--- src/rtl/inc_clk_meter.sv ---
// inc_clk_meter
//   Receive-side meter for a divided toggle clock. clk_in is synchronized into
//   the clk domain, and each toggle (rising or falling) is one edge. The meter
//   counts clk cycles between edges. It reports the interval as half_period and
//   recovers the divider factor as half_period-2. The divider output toggles
//   every factor+2 source cycles.
//
// Ports
//   clk          fast sampling clock (all logic here)
//   rst          synchronous active-high reset
//   clk_in       divided toggle signal, asynchronous to clk
//   meas_en      1 = measure, 0 = go idle and clear sticky flags
//   half_period  clk cycles between the last two detected toggles
//   factor_est   half_period-2, saturating at 0
//   meas_valid   new measurement pending (valid/ready handshake)
//   meas_ready   consumer accepts when meas_valid && meas_ready
//   meas_stable  last two captured half_period values were equal
//   overrun      sticky: an unaccepted measurement was overwritten
//   stalled      no toggle seen for TIMEOUT cycles
module inc_clk_meter #(
    parameter int          SYNC_STAGES = 2,
    parameter int          CNT_W       = 32,
    parameter logic [31:0] TIMEOUT     = 32'd1000000
) (
    input  logic             clk,
    input  logic             rst,
    input  logic             clk_in,
    input  logic             meas_en,
    output logic [CNT_W-1:0] half_period,
    output logic [CNT_W-1:0] factor_est,
    output logic             meas_valid,
    input  logic             meas_ready,
    output logic             meas_stable,
    output logic             overrun,
    output logic             stalled
);

    localparam logic [1:0] S_IDLE  = 2'd0;
    localparam logic [1:0] S_ARM   = 2'd1;
    localparam logic [1:0] S_MEAS  = 2'd2;
    localparam logic [1:0] S_STALL = 2'd3;

    localparam logic [CNT_W-1:0] CNT_MAX = '1;
    localparam logic [CNT_W-1:0] TO_LAST = CNT_W'(TIMEOUT - 32'd1);
    localparam logic [CNT_W-1:0] TWO     = CNT_W'(2);

    logic [SYNC_STAGES-1:0] sync_q;
    logic                   prev_q;
    logic                   tgl_edge;
    logic [1:0]             state_q;
    logic [CNT_W-1:0]       cnt_q;
    logic [CNT_W-1:0]       cnt_inc;
    logic [CNT_W-1:0]       cap_fe;
    logic                   have_prev_q;

    // Synchronizer plus one edge-detect flop. Both toggle directions count.
    always_ff @(posedge clk) begin
        if (rst) begin
            sync_q <= '0;
            prev_q <= 1'b0;
        end else begin
            sync_q <= {sync_q[SYNC_STAGES-2:0], clk_in};
            prev_q <= sync_q[SYNC_STAGES-1];
        end
    end

    assign tgl_edge = sync_q[SYNC_STAGES-1] ^ prev_q;

    // The saturating count+1 is also the captured interval. The counter is
    // cleared on the edge cycle itself, so the cycle holding the edge must be
    // counted as part of the interval.
    assign cnt_inc = (cnt_q == CNT_MAX) ? cnt_q : cnt_q + 1'b1;
    assign cap_fe  = (cnt_inc < TWO) ? '0 : cnt_inc - TWO;

    always_ff @(posedge clk) begin
        if (rst) begin
            state_q     <= S_IDLE;
            cnt_q       <= '0;
            half_period <= '0;
            factor_est  <= '0;
            meas_valid  <= 1'b0;
            meas_stable <= 1'b0;
            overrun     <= 1'b0;
            stalled     <= 1'b0;
            have_prev_q <= 1'b0;
        end else if (!meas_en) begin
            // Going idle keeps the last measurement but drops all status.
            state_q     <= S_IDLE;
            cnt_q       <= '0;
            meas_valid  <= 1'b0;
            meas_stable <= 1'b0;
            overrun     <= 1'b0;
            stalled     <= 1'b0;
            have_prev_q <= 1'b0;
        end else begin
            // Consumer acceptance. A capture in the same cycle overrides this
            // below and keeps meas_valid high.
            if (meas_valid && meas_ready)
                meas_valid <= 1'b0;

            case (state_q)
                S_IDLE: begin
                    cnt_q   <= '0;
                    state_q <= S_ARM;
                end
                S_ARM: begin
                    // The interval up to the first edge is partial, so it is discarded.
                    cnt_q       <= tgl_edge ? '0 : cnt_inc;
                    have_prev_q <= 1'b0;
                    if (tgl_edge)
                        state_q <= S_MEAS;
                end
                S_MEAS: begin
                    cnt_q <= tgl_edge ? '0 : cnt_inc;
                    if (tgl_edge) begin
                        half_period <= cnt_inc;
                        factor_est  <= cap_fe;
                        meas_valid  <= 1'b1;
                        if (meas_valid && !meas_ready)
                            overrun <= 1'b1;
                        // half_period still holds the previous capture here.
                        meas_stable <= have_prev_q && (cnt_inc == half_period);
                        have_prev_q <= 1'b1;
                    end else if (cnt_q >= TO_LAST) begin
                        state_q     <= S_STALL;
                        stalled     <= 1'b1;
                        meas_stable <= 1'b0;
                        have_prev_q <= 1'b0;
                    end
                end
                default: begin // S_STALL
                    // The first edge after a stall ends an interval of unknown
                    // length, so it only restarts measurement.
                    cnt_q <= tgl_edge ? '0 : cnt_inc;
                    if (tgl_edge) begin
                        state_q     <= S_MEAS;
                        stalled     <= 1'b0;
                        have_prev_q <= 1'b0;
                    end
                end
            endcase
        end
    end

endmodule

--- config.mk ---
export PLATFORM = ihp-sg13g2
export DESIGN_NAME = inc_clk_meter
export DESIGN_NICKNAME = d
export VERILOG_FILES = /design/src/rtl/inc_clk_meter.sv
export SDC_FILE = /design/constraint.sdc
export NUM_CORES = 1
export LEC_CHECK = 0
export BUFFER_PORTS_ARGS = -buffer_cell sg13g2_buf_1
export CAP_MARGIN = 20
export CELL_PAD_IN_SITES_DETAIL_PLACEMENT = 0
export CELL_PAD_IN_SITES_GLOBAL_PLACEMENT = 1
export CORE_MARGIN = 20
export CORE_UTILIZATION = 45
export CTS_CLUSTER_DIAMETER = 80
export DETAILED_ROUTE_END_ITERATION = 10
export PLACE_DENSITY = 0.89
export RECOVER_POWER = 50
export SYNTH_ARGS = -nofsm -noshare
export SYNTH_HDL_FRONTEND = slang
export SYNTH_SLANG_ARGS = --single-unit
export TNS_END_PERCENT = 10
--- constraint.sdc ---
create_clock -name clk -period 3.4 [get_ports clk]
set_input_delay 0.51 -clock clk [delete_from_list [all_inputs] [get_ports clk]]
set_output_delay 0.51 -clock clk [all_outputs]
set_load 0.01 [all_outputs]
-- Word level (Yosys, flattened, before mapping)
Index checks and enable logic that the tools add are counted.
- ROM bits: 0
- memories: 0
- bits in latches: 0
- word-level logic and storage cells: 61
- bits in writable memories: 0
- register bits after elaboration: 106
- bitwise gates (word level): 4
- equal/unequal tests: 7
- multipliers: 0
- reductions and logical operators: 18
- shifts and indexed selects: 0
- mux-type cells: 17
- div/mod/pow operators: 0
- add/subtract/negate cells: 2
- magnitude comparators: 2
- operators with widths (kind ; number):
    2-to-1 mux 32 bit ; 2
    adder 32 x 1 -> 32 bit, second input constant ; 1
    equality test 32 bit ; 1
    equality test 32 bit, second input constant ; 1
    >= comparator 32 x 20 -> 1 bit, second input constant ; 1
    less-than comparator 32 x 2 -> 1 bit, second input constant ; 1
    subtractor 32 x 2 -> 32 bit, second input constant ; 1
    AND reduction 3 bit ; 4
    2-to-1 mux 1 bit ; 9
    2-to-1 mux 2 bit ; 3
    nonzero test 3 bit ; 2
    != test 2 bit, second input constant ; 2
    one-hot mux 2 bit (2 select lines) ; 1
    AND reduction 4 bit ; 1
    nonzero test 2 bit ; 2
    OR reduction 2 bit ; 2
    OR reduction 4 bit ; 1
    logical AND 1 bit ; 3
    != test 3 bit, second input constant ; 1
    inverter 1 bit ; 3
    one-hot mux 1 bit (3 select lines) ; 1
    equality test 2 x 1 -> 1 bit, second input constant ; 1
    equality test 2 bit, second input constant ; 1
    logical NOT 2 bit ; 1
    4 further kinds ; 4

-- Depth between registers and ports, before layout
Gate-level depths: netlist of run 1.
- depth in word-level cells: 5
- gate-level depth with buffers: 14
- gate-level depth less buffers: 8

-- Worst setup path after synthesis of run 1
OpenSTA, ideal clock, no wires.
- kind: flip-flop to flip-flop
- start: register cnt_q[2]
- end: register factor_est[28]
- data required time: 3.277 ns
- cell stages (with the launch flop): 13
- path slack: 1.405 ns
- clock period less this slack: 1.995 ns
- buffers on the path: 4
- data arrival time: 1.872 ns
- cell sequence: dfrbpq_1 buf_4 nand4_1 buf_2 nor4_1 xor2_1 or4_1 buf_2 or4_1 buf_4 nor4_1 mux2_1 a21oi_1
- word-level cells in the longest chain between the ends: 4
- RTL lines (what ; line ; text):
    start, declared ; 51 ; logic [CNT_W-1:0] cnt_q;
    start signal, assigned ; 108 ; cnt_q <= tgl_edge ? '0 : cnt_inc;
    start signal, assigned ; 114 ; cnt_q <= tgl_edge ? '0 : cnt_inc;
    start signal, assigned ; 134 ; cnt_q <= tgl_edge ? '0 : cnt_inc;
    adder 32 x 1 -> 32 bit or equality test 32 bit (tied branches) ; 72 ; assign cnt_inc = (cnt_q == CNT_MAX) ? cnt_q : cnt_q + 1'b1;
    2-to-1 mux 32 bit (*) ; 72 ;
    subtractor 32 x 2 -> 32 bit or less-than comparator 32 x 2 -> 1 bit (tied branches) ; 73 ; assign cap_fe = (cnt_inc < TWO) ? '0 : cnt_inc - TWO;
    2-to-1 mux 32 bit (*) ; 73 ;
    end signal, assigned ; 117 ; factor_est <= cap_fe;
    end, declared ; 30 ; output logic [CNT_W-1:0] factor_est,
Mark *: on every way between the ends. The rest lies on a longest branch, timed or not.
A chain may end at the register's enable or synchronous reset.

-- Worst setup path after layout of run 1
- start: register cnt_q[1]
- end: register factor_est[4]
Same word-level chain as after synthesis.

==> results of run 1 <==
## metrics by stage
| stage | hold WS [ns] | util | total power, mW |
|---|---|---|---|
| after floorplan | 0.246 | - | 1.74 |
| after global placement | 0.248 | 0.504 | 1.75 |
| after detailed placement | 0.253 | 0.504 | 1.75 |
| after CTS | 0.262 | 0.534 | 2.83 |
| after global routing | 0.267 | 0.533 | 2.88 |
| final | 0.259 | 0.533 | 2.81 |
## layout make-up
type | instances | area share
Tie cell | 106 | 0.0554
Multi-Input combinational cell | 617 | 0.434
Clock inverter | 6 | 0.00235
Sequential cell | 106 | 0.374
Inverter | 30 | 0.0117
Clock buffer | 17 | 0.0539
Timing Repair Buffer | 132 | 0.0689
## synth_stat cells (12+ instances only)
cell and n:
a22oi_1 30, xor2_1 16, o21ai_1 40, nand2_1 58, nand3_1 36, buf_2 17, nand4_1 25, nor3_1 30
nor2_1 129, nor4_1 23, and2_1 22, and4_1 12, buf_1 49, xnor2_1 29, a21oi_1 82, dfrbpq_1 106
mux2_1 12, inv_1 30
## cell families after synthesis
logic type | after synthesis | synth area share
and+or+nand+nor | 393 | 0.290
buffers and inverters | 109 | 0.0793
DFF | 106 | 0.425
xor gates and xnor gates | 45 | 0.0535
other | 1 | 0.000594
muxes | 12 | 0.0178
AOI/OAI and AO/OA | 167 | 0.134
## state kept, by name, summed over array words and instances, names as in the netlist, 2 cells and up
signal and cells:
cnt_q 32, sync_q 2, state_q 2, half_period 32, factor_est 32
## routing by layer
layer   GRT usage  vias to the layer above  part of all wire
Metal1          -                     3216                 -
Metal2      0.216                     2850              0.51
Metal3      0.141                      159              0.45
Metal4   0.000632                        4             0.036
Metal5          0                        -           0.00052
## worst max-delay path, stage by stage (launching register included)
cell and delay [ns]:
dfrbpq_1 0.22, buf_1 0.15, nand4_1 0.11, buf_1 0.18
nor4_1 0.29, xor2_1 0.17, or4_1 0.31, nor4_2 0.33
a21oi_2 0.19, buf_1 0.21, buf_1 0.19, a22oi_1 0.11
nor2_1 0.06
## cell usage in the layout, fill, tap and decap left out, drive strengths merged
cell and count:
a22oi 30, and4 12, a21oi 84, or2 9, nor3 33, a221oi 6, xnor2 29, or3 4
tiehi 106, xor2 16, nand4 25, and3 9, nor4 27, nor2 129, nand2 58, o21ai 40
nor2b 10, dfrbpq 106, or4 4, nand2b 10, and2 22, buf 149, inv 36, a21o 7
mux2 12, nand3b 5, nand3 36
## final timing paths
path	end	slack [ns]
hold reg to reg	sync_q[1]	0.26
setup reg to reg	factor_est[4]	0.76
setup / recovery	factor_est[4]	0.76
hold / removal	sync_q[1]	0.26
## power breakdown
group	internal [mW]	total [mW]	switching (mW)
Combinational	0.0102	0.0465	0.0362
Sequential	1.69	1.69	0.00195
Clock	0.710	1.07	0.360
Total	2.41	2.81	0.399
==> flow_summary.toml, run 1 <==
[run_status]
status = "finished, violations left"
violations = "max-fanout violations"

[clock_tree]
cts-root-buf = "buf_8"
cts_setup_buffers = 0
numCtsBuffers = 17
cts_resized = 0
insertion_delay_ns = 0.31
clock_sinks = 106
clock_path_buffers = 2
cts_tree = "built"
hold_buffers = 0
htree_levels = 4
clkSlewWorstSetupHoldPaths_ns = 0.03

[cells_and_area]
stdcell_count = 1014
fin_nets = 1015
layout-drive-gt1-share = 0.0237
diodes = 0
multiInputGateArea_um2 = 6030
finalInstanceArea_um2 = 13900
area_growth_pct = 13.8
seqCellArea_um2 = 5190
fill_cells = 1531

[pwr]
ir_drop_v = 0.00515
p_per_area_nw_per_um2 = 202
leakage_nw = 812

[timing]
fin_worst_skew_ns = 0.0152
setup_slack_ns = 0.763
clock.fmax_ghz = 0.379
setup_viol = 0
hold_violations = 0
rsz0062_at_grt = "false"
worstMarginPinSlew_ns = 0.404
fin_tns_setup_ns = 0
slew-limit-headroom = 0.839
fin_crit_sh = 0.776
finalCriticalPeriod_ns = 2.64
drv_slew = 0
drv_fanout = 1

[worst_hold_path]
hp-class = "flip-flop to flip-flop"
whs_path_depth = 1
hold_path_startpoint = "sync_q[0]"

[floorplan]
die_w_um = 205
coreArea_um2 = 26100
die_area_um2 = 41900
start_util = 0.469
taps = 0
ios = 73
fp-row-count = 42
die_h_um = 205

[drt]
routedWlPerCell_um = 26.8
wl_metal4_um = 966
routed_wirelength_um = 27200
post-route-drc-count = 0
metal2Wirelength_um = 13900
ant_nets = 0
vias = 6229
firstDrtPassIters = 5
metal3_wirelength_um = 12300
via_per_inst = 6.14
drt-initial-drc-count = 426

[global_route]
grt_start_max_net_pins = 17
antenna_found_initial = 0
grt_use_total = 0.0874
grt_first_pass_wirelength_um = 42000
grt.overflow.total = 0
first_global_vias = 6233

[setup_path]
r2r-start = "cnt_q[1]"
worstPathArrival_ns = 2.82
crit_fanout = 8
worstPathRequired_ns = 3.58
crit_type = "flip-flop to flip-flop"
start_kind = "flip-flop"
cp-end-kind = "flip-flop"
reg2reg_depth = 12
critPathLaunch = "cnt_q[1]"

[flow_run]
max_cap_violations = 0

[synthesis]
ys_warn_count = 1
yosysSeqAreaShare = 0.425
yosys_most_used_dff = "dfrbpq_1"
syn_inst = 833
yosysTopAreaCellShare = 0.425
synth_area_um2 = 12200
synth_top_area_cell = "dfrbpq_1"
synth_seq_cells = 106
netlist_top_cells_area = "dfrbpq_1, nor2_1, a21oi_1"
netlist-cell-type-count = 34
avgSynthCellArea_um2 = 14.7

[place]
placed_area_um2 = 13100
placedCellCount = 991
dp_hpwl_um = 21900
io_buffers = 72
place_ws_ns = 0.789
place.gp.congestion = 0.526
(Power assumes the default switching activity.)
==> run 2, diff against run 1 <==
--- a/config.mk
+++ b/config.mk
@@ -5,6 +5,7 @@
 export SDC_FILE = /design/constraint.sdc
 export NUM_CORES = 1
 export LEC_CHECK = 0
+export ABC_AREA = 1
 export BUFFER_PORTS_ARGS = -buffer_cell sg13g2_buf_1
 export CAP_MARGIN = 20
 export CELL_PAD_IN_SITES_DETAIL_PLACEMENT = 0
@@ -13,7 +14,7 @@
 export CORE_UTILIZATION = 45
 export CTS_CLUSTER_DIAMETER = 80
 export DETAILED_ROUTE_END_ITERATION = 10
-export PLACE_DENSITY = 0.89
+export PLACE_DENSITY = 0.91
 export RECOVER_POWER = 50
 export SYNTH_ARGS = -nofsm -noshare
 export SYNTH_HDL_FRONTEND = slang
==> constraint.sdc (replaced) <==
create_clock -name clk -period 2.6 [get_ports clk]
set_input_delay 0.39 -clock clk [delete_from_list [all_inputs] [get_ports clk]]
set_output_delay 0.39 -clock clk [all_outputs]
set_load 0.01 [all_outputs]
==> run 2 against run 1 <==
Compared with the run above:
- the run ends with max-fanout violations, negative setup slack unresolved
- core utilization increased by 7.1 points
- maximum frequency down 6.2%
- combinational power is 71% higher
- wire length down 10%
- die area is 12% lower
- synthesized cell count is 15% lower
- total power grew 34%
- synthesized area decreased by 15%
- count of clock-buffer cells in the layout grew 9
- sequential share of layout area grew 1.1 points
- first-iteration DRC count is 38% lower
- largest power group unchanged
- highest routed layer unchanged
==> flow_summary.toml, run 2 <==
[clock_tree]
clock_path_buffers = 2
hold_buffers = 0
clkSlewWorstSetupHoldPaths_ns = 0.03
clock_sinks = 106
htree_levels = 4
cts-root-buf = "buf_8"
numCtsBuffers = 17
insertion_delay_ns = 0.30
cts_tree = "built"

[pwr]
pwr-share-clk = 0.390
leakage_nw = 616
p_sw_mw = 0.554
ir_drop_v = 0.00981
p_seq_frac = 0.589
p_comb_frac = 0.021
p_sw_frac = 0.148
power_mw = 3.75
p_per_area_nw_per_um2 = 278
cell_internal_pwr_mw = 3.20

[synthesis]
ys_warn_count = 1
synth_top_area_cell = "dfrbpq_1"
yosysMostFrequentCell = "dfrbpq_1"
synth_area_um2 = 10400
yosysSeqAreaShare = 0.499
avgSynthCellArea_um2 = 14.6
syn_inst = 712
yosysTopAreaCellShare = 0.499
yosys-top-cells-count = "dfrbpq_1, nand2_1, inv_1"
yosys_most_used_dff = "dfrbpq_1"
netlist_top_cells_area = "dfrbpq_1, a21oi_1, nand2_1"
netlist-cell-type-count = 30
synth_seq_cells = 106

[drt]
post-route-drc-count = 0
via_per_inst = 5.54
routed.top_layer = "Metal5"
drt-initial-drc-count = 265
routedWlPerCell_um = 24.1
wl_metal4_um = 1180
firstDrtPassIters = 4
metal3_wirelength_um = 11100
routed_wirelength_um = 24500
vias = 5623
ant_nets = 0
metal2Wirelength_um = 12100

[global_route]
grt_use_total = 0.0902
antenna_found_initial = 0
first_global_vias = 5706
grt_start_max_net_pins = 17
grt_first_pass_wirelength_um = 37700
grt.overflow.total = 0

[setup_path]
worst_path_largest_cell_delay_ns = 0.19
worstPathRequired_ns = 2.78
crit_type = "flip-flop to flip-flop"
worstPathArrival_ns = 2.99
critPathMostFrequentCell = "buf_1"
start_kind = "flip-flop"
crit_fanout = 4
cp-end-kind = "flip-flop"
critical_path.top_delay_family = "simple AND/OR/NAND/NOR gates"
critical_path_buf_inv_count = 12
cpMaxStageDelayCell = "dfrbpq_2"

[place]
place.gp.congestion = 0.508
placed_area_um2 = 12000
io_buffers = 72
placedCellCount = 938
dp_hpwl_um = 19100
place_ws_ns = -0.250

[timing]
fin_crit_sh = 1.08
worstMarginPinSlew_ns = 0.428
drv_slew = 0
whs_ns = 0.238
fin_worst_skew_ns = 0.00337
hold_violations = 0
drv_fanout = 1
finalCriticalPeriod_ns = 2.81
rsz0062_at_grt = "true"
slew-limit-headroom = 0.829
clock.fmax_ghz = 0.356
setup_slack_ns = -0.211
setup_viol = 32
fin_tns_setup_ns = -4.07

[run_status]
violations = "max-fanout violations, negative setup slack"
status = "finished, violations left"

[floorplan]
fp-row-count = 39
taps = 0
ios = 73
start_util = 0.465
die_w_um = 192
die_area_um2 = 36900
die_h_um = 192
coreArea_um2 = 22400

[cells_and_area]
final_common_cell = "buf_1"
fill_cells = 1233
layout-drive-gt1-share = 0.0906
area_growth_pct = 29.9
stdcell_count = 1015
fin_nets = 1007
diodes = 0
mostFrequentLayoutCells = "buf_1, tiehi, dfrbpq_1"
reg_top3 = "cnt_q (32), factor_est (32), half_period (32)"
postLayoutCoreUtil = 0.605
finalInstanceArea_um2 = 13500

[worst_hold_path]
hp-class = "primary input to flip-flop"

[flow_run]
max_cap_violations = 0
run 2: worst register-to-register path, delay by kind of cell (launching register included):
family | cells | stage delay, ns
buffers and inverters | 12 | 0.93
and+or+nand+nor | 15 | 1.39
AOI/OAI and AO/OA | 2 | 0.18
DFF | 1 | 0.19
run 2: cell type report:
class	instances	area, um2	area share
Timing Repair Buffer	200	1650	0.122
Inverter	87	486	0.0360
Sequential cell	106	5200	0.385
Clock inverter	6	32.7	0.00242
Clock buffer	26	815	0.0603
Multi-Input combinational cell	484	4570	0.338
Tie cell	106	769	0.0569
run 2: what timing repair did:
item                                    in CTS  in global routing
cloned                                       0                  0
endpoints found under the setup margin      22                 34
gates resized for setup                     37                 26
pin swaps                                   21                 25
setup buffers                               28                 19
run 2: power groups by stage:
stage / Combinational, mW / Clock (mW) / Sequential (mW)
4_1_cts: 0.0692 / 1.48 / 2.21
3_3_place_gp: 0.0661 / 0 / 2.23
6_report: 0.0794 / 1.46 / 2.21
3_5_place_dp: 0.0662 / 0 / 2.23
2_1_floorplan: 0.0489 / 0 / 2.23
5_1_grt: 0.0893 / 1.54 / 2.21
run 2: final timing paths:
kind | start | to | slack (ns) | cells after the start
setup / recovery | cnt_q[0] | factor_est[23] | -0.21 | 29
hold / removal | clk_in | sync_q[0] | 0.24 | 2
setup reg to reg | cnt_q[0] | factor_est[23] | -0.21 | 29
hold reg to reg | sync_q[0] | sync_q[1] | 0.27 | 1
run 2: per-layer routing:
metal | GRT usage | vias up
Metal5 | 0 | -
Metal4 | 0.00293 | 12
Metal3 | 0.148 | 171
Metal2 | 0.217 | 2544
Metal1 | - | 2896
run 2: cell families (layout without fill, tap and decap cells):
logic type | Yosys count | count (layout) | synth area share
other | 1 | 106 | 0.000697
buffers and inverters | 121 | 319 | 0.0752
AND/OR/NAND/NOR | 307 | 307 | 0.248
flip-flops | 106 | 106 | 0.499
AO/OA/AOI/OAI | 142 | 142 | 0.129
XOR/XNOR | 35 | 35 | 0.0488
==> run 3, diff against run 2 <==
--- a/config.mk
+++ b/config.mk
@@ -10,6 +10,7 @@
 export CAP_MARGIN = 20
 export CELL_PAD_IN_SITES_DETAIL_PLACEMENT = 0
 export CELL_PAD_IN_SITES_GLOBAL_PLACEMENT = 1
+export CORE_ASPECT_RATIO = 1.75
 export CORE_MARGIN = 20
 export CORE_UTILIZATION = 45
 export CTS_CLUSTER_DIAMETER = 80
==> run 3 against run 2 <==
Compared with the run above:
- the run still ends with max-fanout violations, negative setup slack unresolved
- critical path type unchanged
- via count rose by 0.20%
- clock skew grew 0.010 ns
- first-iteration DRC count up 60%
==> flow_summary.toml, run 3 (synthesis gave the netlist of run 2 again) <==
[timing]
worstMarginPinSlew_ns = 0.281
hold_violations = 0
finalCriticalPeriod_ns = 2.80
setup_slack_ns = -0.200
slew-limit-headroom = 0.888
rsz0062_at_grt = "true"
fin_crit_sh = 1.08
clock.fmax_ghz = 0.357
fin_worst_skew_ns = 0.0135
setup_viol = 33
drv_fanout = 1
drv_slew = 0

[floorplan]
die_area_um2 = 37400
die_h_um = 241
ios = 73
coreArea_um2 = 22500
start_util = 0.461
die_w_um = 155
fp-row-count = 52
taps = 0

[clock_tree]
htree_levels = 4
cts_tree = "built"
hold_buffers = 0
cts-root-buf = "buf_8"
clock_path_buffers = 2
insertion_delay_ns = 0.30
clock_sinks = 106
numCtsBuffers = 17
clkSlewWorstSetupHoldPaths_ns = 0.03

[worst_hold_path]
whs_path_depth = 2
hp-class = "primary input to flip-flop"

[drt]
ant_nets = 0
wl_metal4_um = 1660
metal2Wirelength_um = 13400
routedWlPerCell_um = 23.4
drt-initial-drc-count = 425
post-route-drc-count = 0
metal3_wirelength_um = 9110
routed_wirelength_um = 24200
via_per_inst = 5.47
firstDrtPassIters = 5
vias = 5634

[cells_and_area]
fin_nets = 1022
layout-drive-gt1-share = 0.0660
reg_top3 = "cnt_q (32), factor_est (32), half_period (32)"
final_common_cell = "buf_1"
diodes = 0
area_growth_pct = 29.3
mostFrequentLayoutCells = "buf_1, tiehi, dfrbpq_1"
postLayoutCoreUtil = 0.597

[setup_path]
reg2reg_depth = 23
worstPathRequired_ns = 2.78
start_kind = "flip-flop"
worstPathArrival_ns = 2.98
worst_path_largest_cell_delay_ns = 0.21
crit_type = "flip-flop to flip-flop"
cpMaxStageDelayCell = "nor3_1"
cp-end-kind = "flip-flop"
critPathMostFrequentCell = "nand3_1"
crit_fanout = 7
crit_chain = "inv_2 > nor3_2 > nand4_1 > buf_2 > nor3_2 > nand3_1 > buf_2 > buf_1 > buf_1 > buf_1 > buf_1 > xnor2_1 > nand2b_1 > nor3_1 > nand3_1 > nor3_2 > nand3_1 > nor3_2 > nand3_1 > buf_4 > buf_8 > nand3_1 > a21oi_1"

[flow_run]
max_cap_violations = 0

[pwr]
p_per_area_nw_per_um2 = 278
pwr-share-clk = 0.390
ir_drop_v = 0.00524
p_seq_frac = 0.591
p_comb_frac = 0.019
leakage_nw = 617
p_sw_frac = 0.147
p_sw_mw = 0.550
cell_internal_pwr_mw = 3.20

[global_route]
grt_start_max_net_pins = 17
antenna_found_initial = 0
grt_first_pass_wirelength_um = 37300
first_global_vias = 5452
grt_use_total = 0.0903
grt.overflow.total = 0

[place]
dp_hpwl_um = 19400
place_ws_ns = -0.224
place.gp.congestion = 0.508
io_buffers = 72

[run_status]
status = "finished, violations left"
violations = "max-fanout violations, negative setup slack"
run 3: changes by cell type in the layout (fill, tap and decap cells not counted), moves of 3 or more:
cell | previous run | this run
a21oi_1 | 81 | 85
a21oi_2 | 4 | 0
buf_1 | 186 | 201
buf_4 | 4 | 7
buf_8 | 8 | 5
inv_1 | 86 | 90
inv_2 | 7 | 3
nand2_1 | 94 | 99
nand2_2 | 14 | 9
nor3_1 | 10 | 14
nor3_2 | 9 | 5
run 3: through the flow:
stage | std cells | hold slack [ns] | cell area (um2) | power [mW] | setup TNS (ns)
after floorplan | 817 | 0.246 | 11200 | 2.28 | -1.18
after global placement | 969 | 0.265 | 12300 | 2.30 | -0.849
after detailed placement | 969 | 0.269 | 12300 | 2.30 | -2.75
after CTS | 1025 | 0.218 | 13400 | 3.77 | -2.06
after global routing | 1030 | 0.205 | 13500 | 3.83 | -12.07
final | 1030 | 0.232 | 13500 | 3.75 | -5.55
run 3: final cells by class:
class,count,area (um2)
tie,106,769
multi-input combinational,484,4460
inverter,87,479
sequential,106,5200
clock inverter,6,32.7
fill,1308,9100
clock buffer,26,815
timing repair buffer,215,1700
run 3: worst paths after layout:
path | end | start | slack [ns]
worst min-delay path | sync_q[0] | clk_in | 0.23
worst max register to register | factor_est[21] | cnt_q[2] | -0.20
worst min register to register | sync_q[1] | sync_q[0] | 0.28
worst max-delay path | factor_est[21] | cnt_q[2] | -0.20
run 3: power groups by stage:
stage / logic (mW) / clock network (mW) / registers [mW]
floorplan: 0.0489 / 0 / 2.23
global placement: 0.0692 / 0 / 2.23
CTS: 0.0703 / 1.49 / 2.21
global route: 0.0829 / 1.54 / 2.21
finish: 0.0728 / 1.46 / 2.21
detailed placement: 0.0694 / 0 / 2.23
run 3: critical path: cells and delay by family (launching register included):
| family | cells | cell delay, ns |
|---|---|---|
| AND/OR/NAND/NOR | 12 | 1.54 |
| XOR/XNOR | 1 | 0.12 |
| buffers and inverters | 9 | 0.75 |
| flip-flops | 1 | 0.19 |
| AO/OA/AOI/OAI | 1 | 0.07 |
run 3: what timing repair did:
action | in CTS | in global routing
hold endpoints to repair | 0 | 0
pin swaps | 18 | 8
endpoints found under the setup margin | 32 | 34
setup buffers | 24 | 6
gates resized for setup | 20 | 3
run 3: layer usage:
metal / vias to the layer above / GRT usage / share of wire
Metal2: 2483 / 0.258 / 0.55
Metal3: 212 / 0.117 / 0.38
Metal4: 0 / 0.00331 / 0.069
Metal5: - / 0 / 0
Metal1: 2939 / - / -
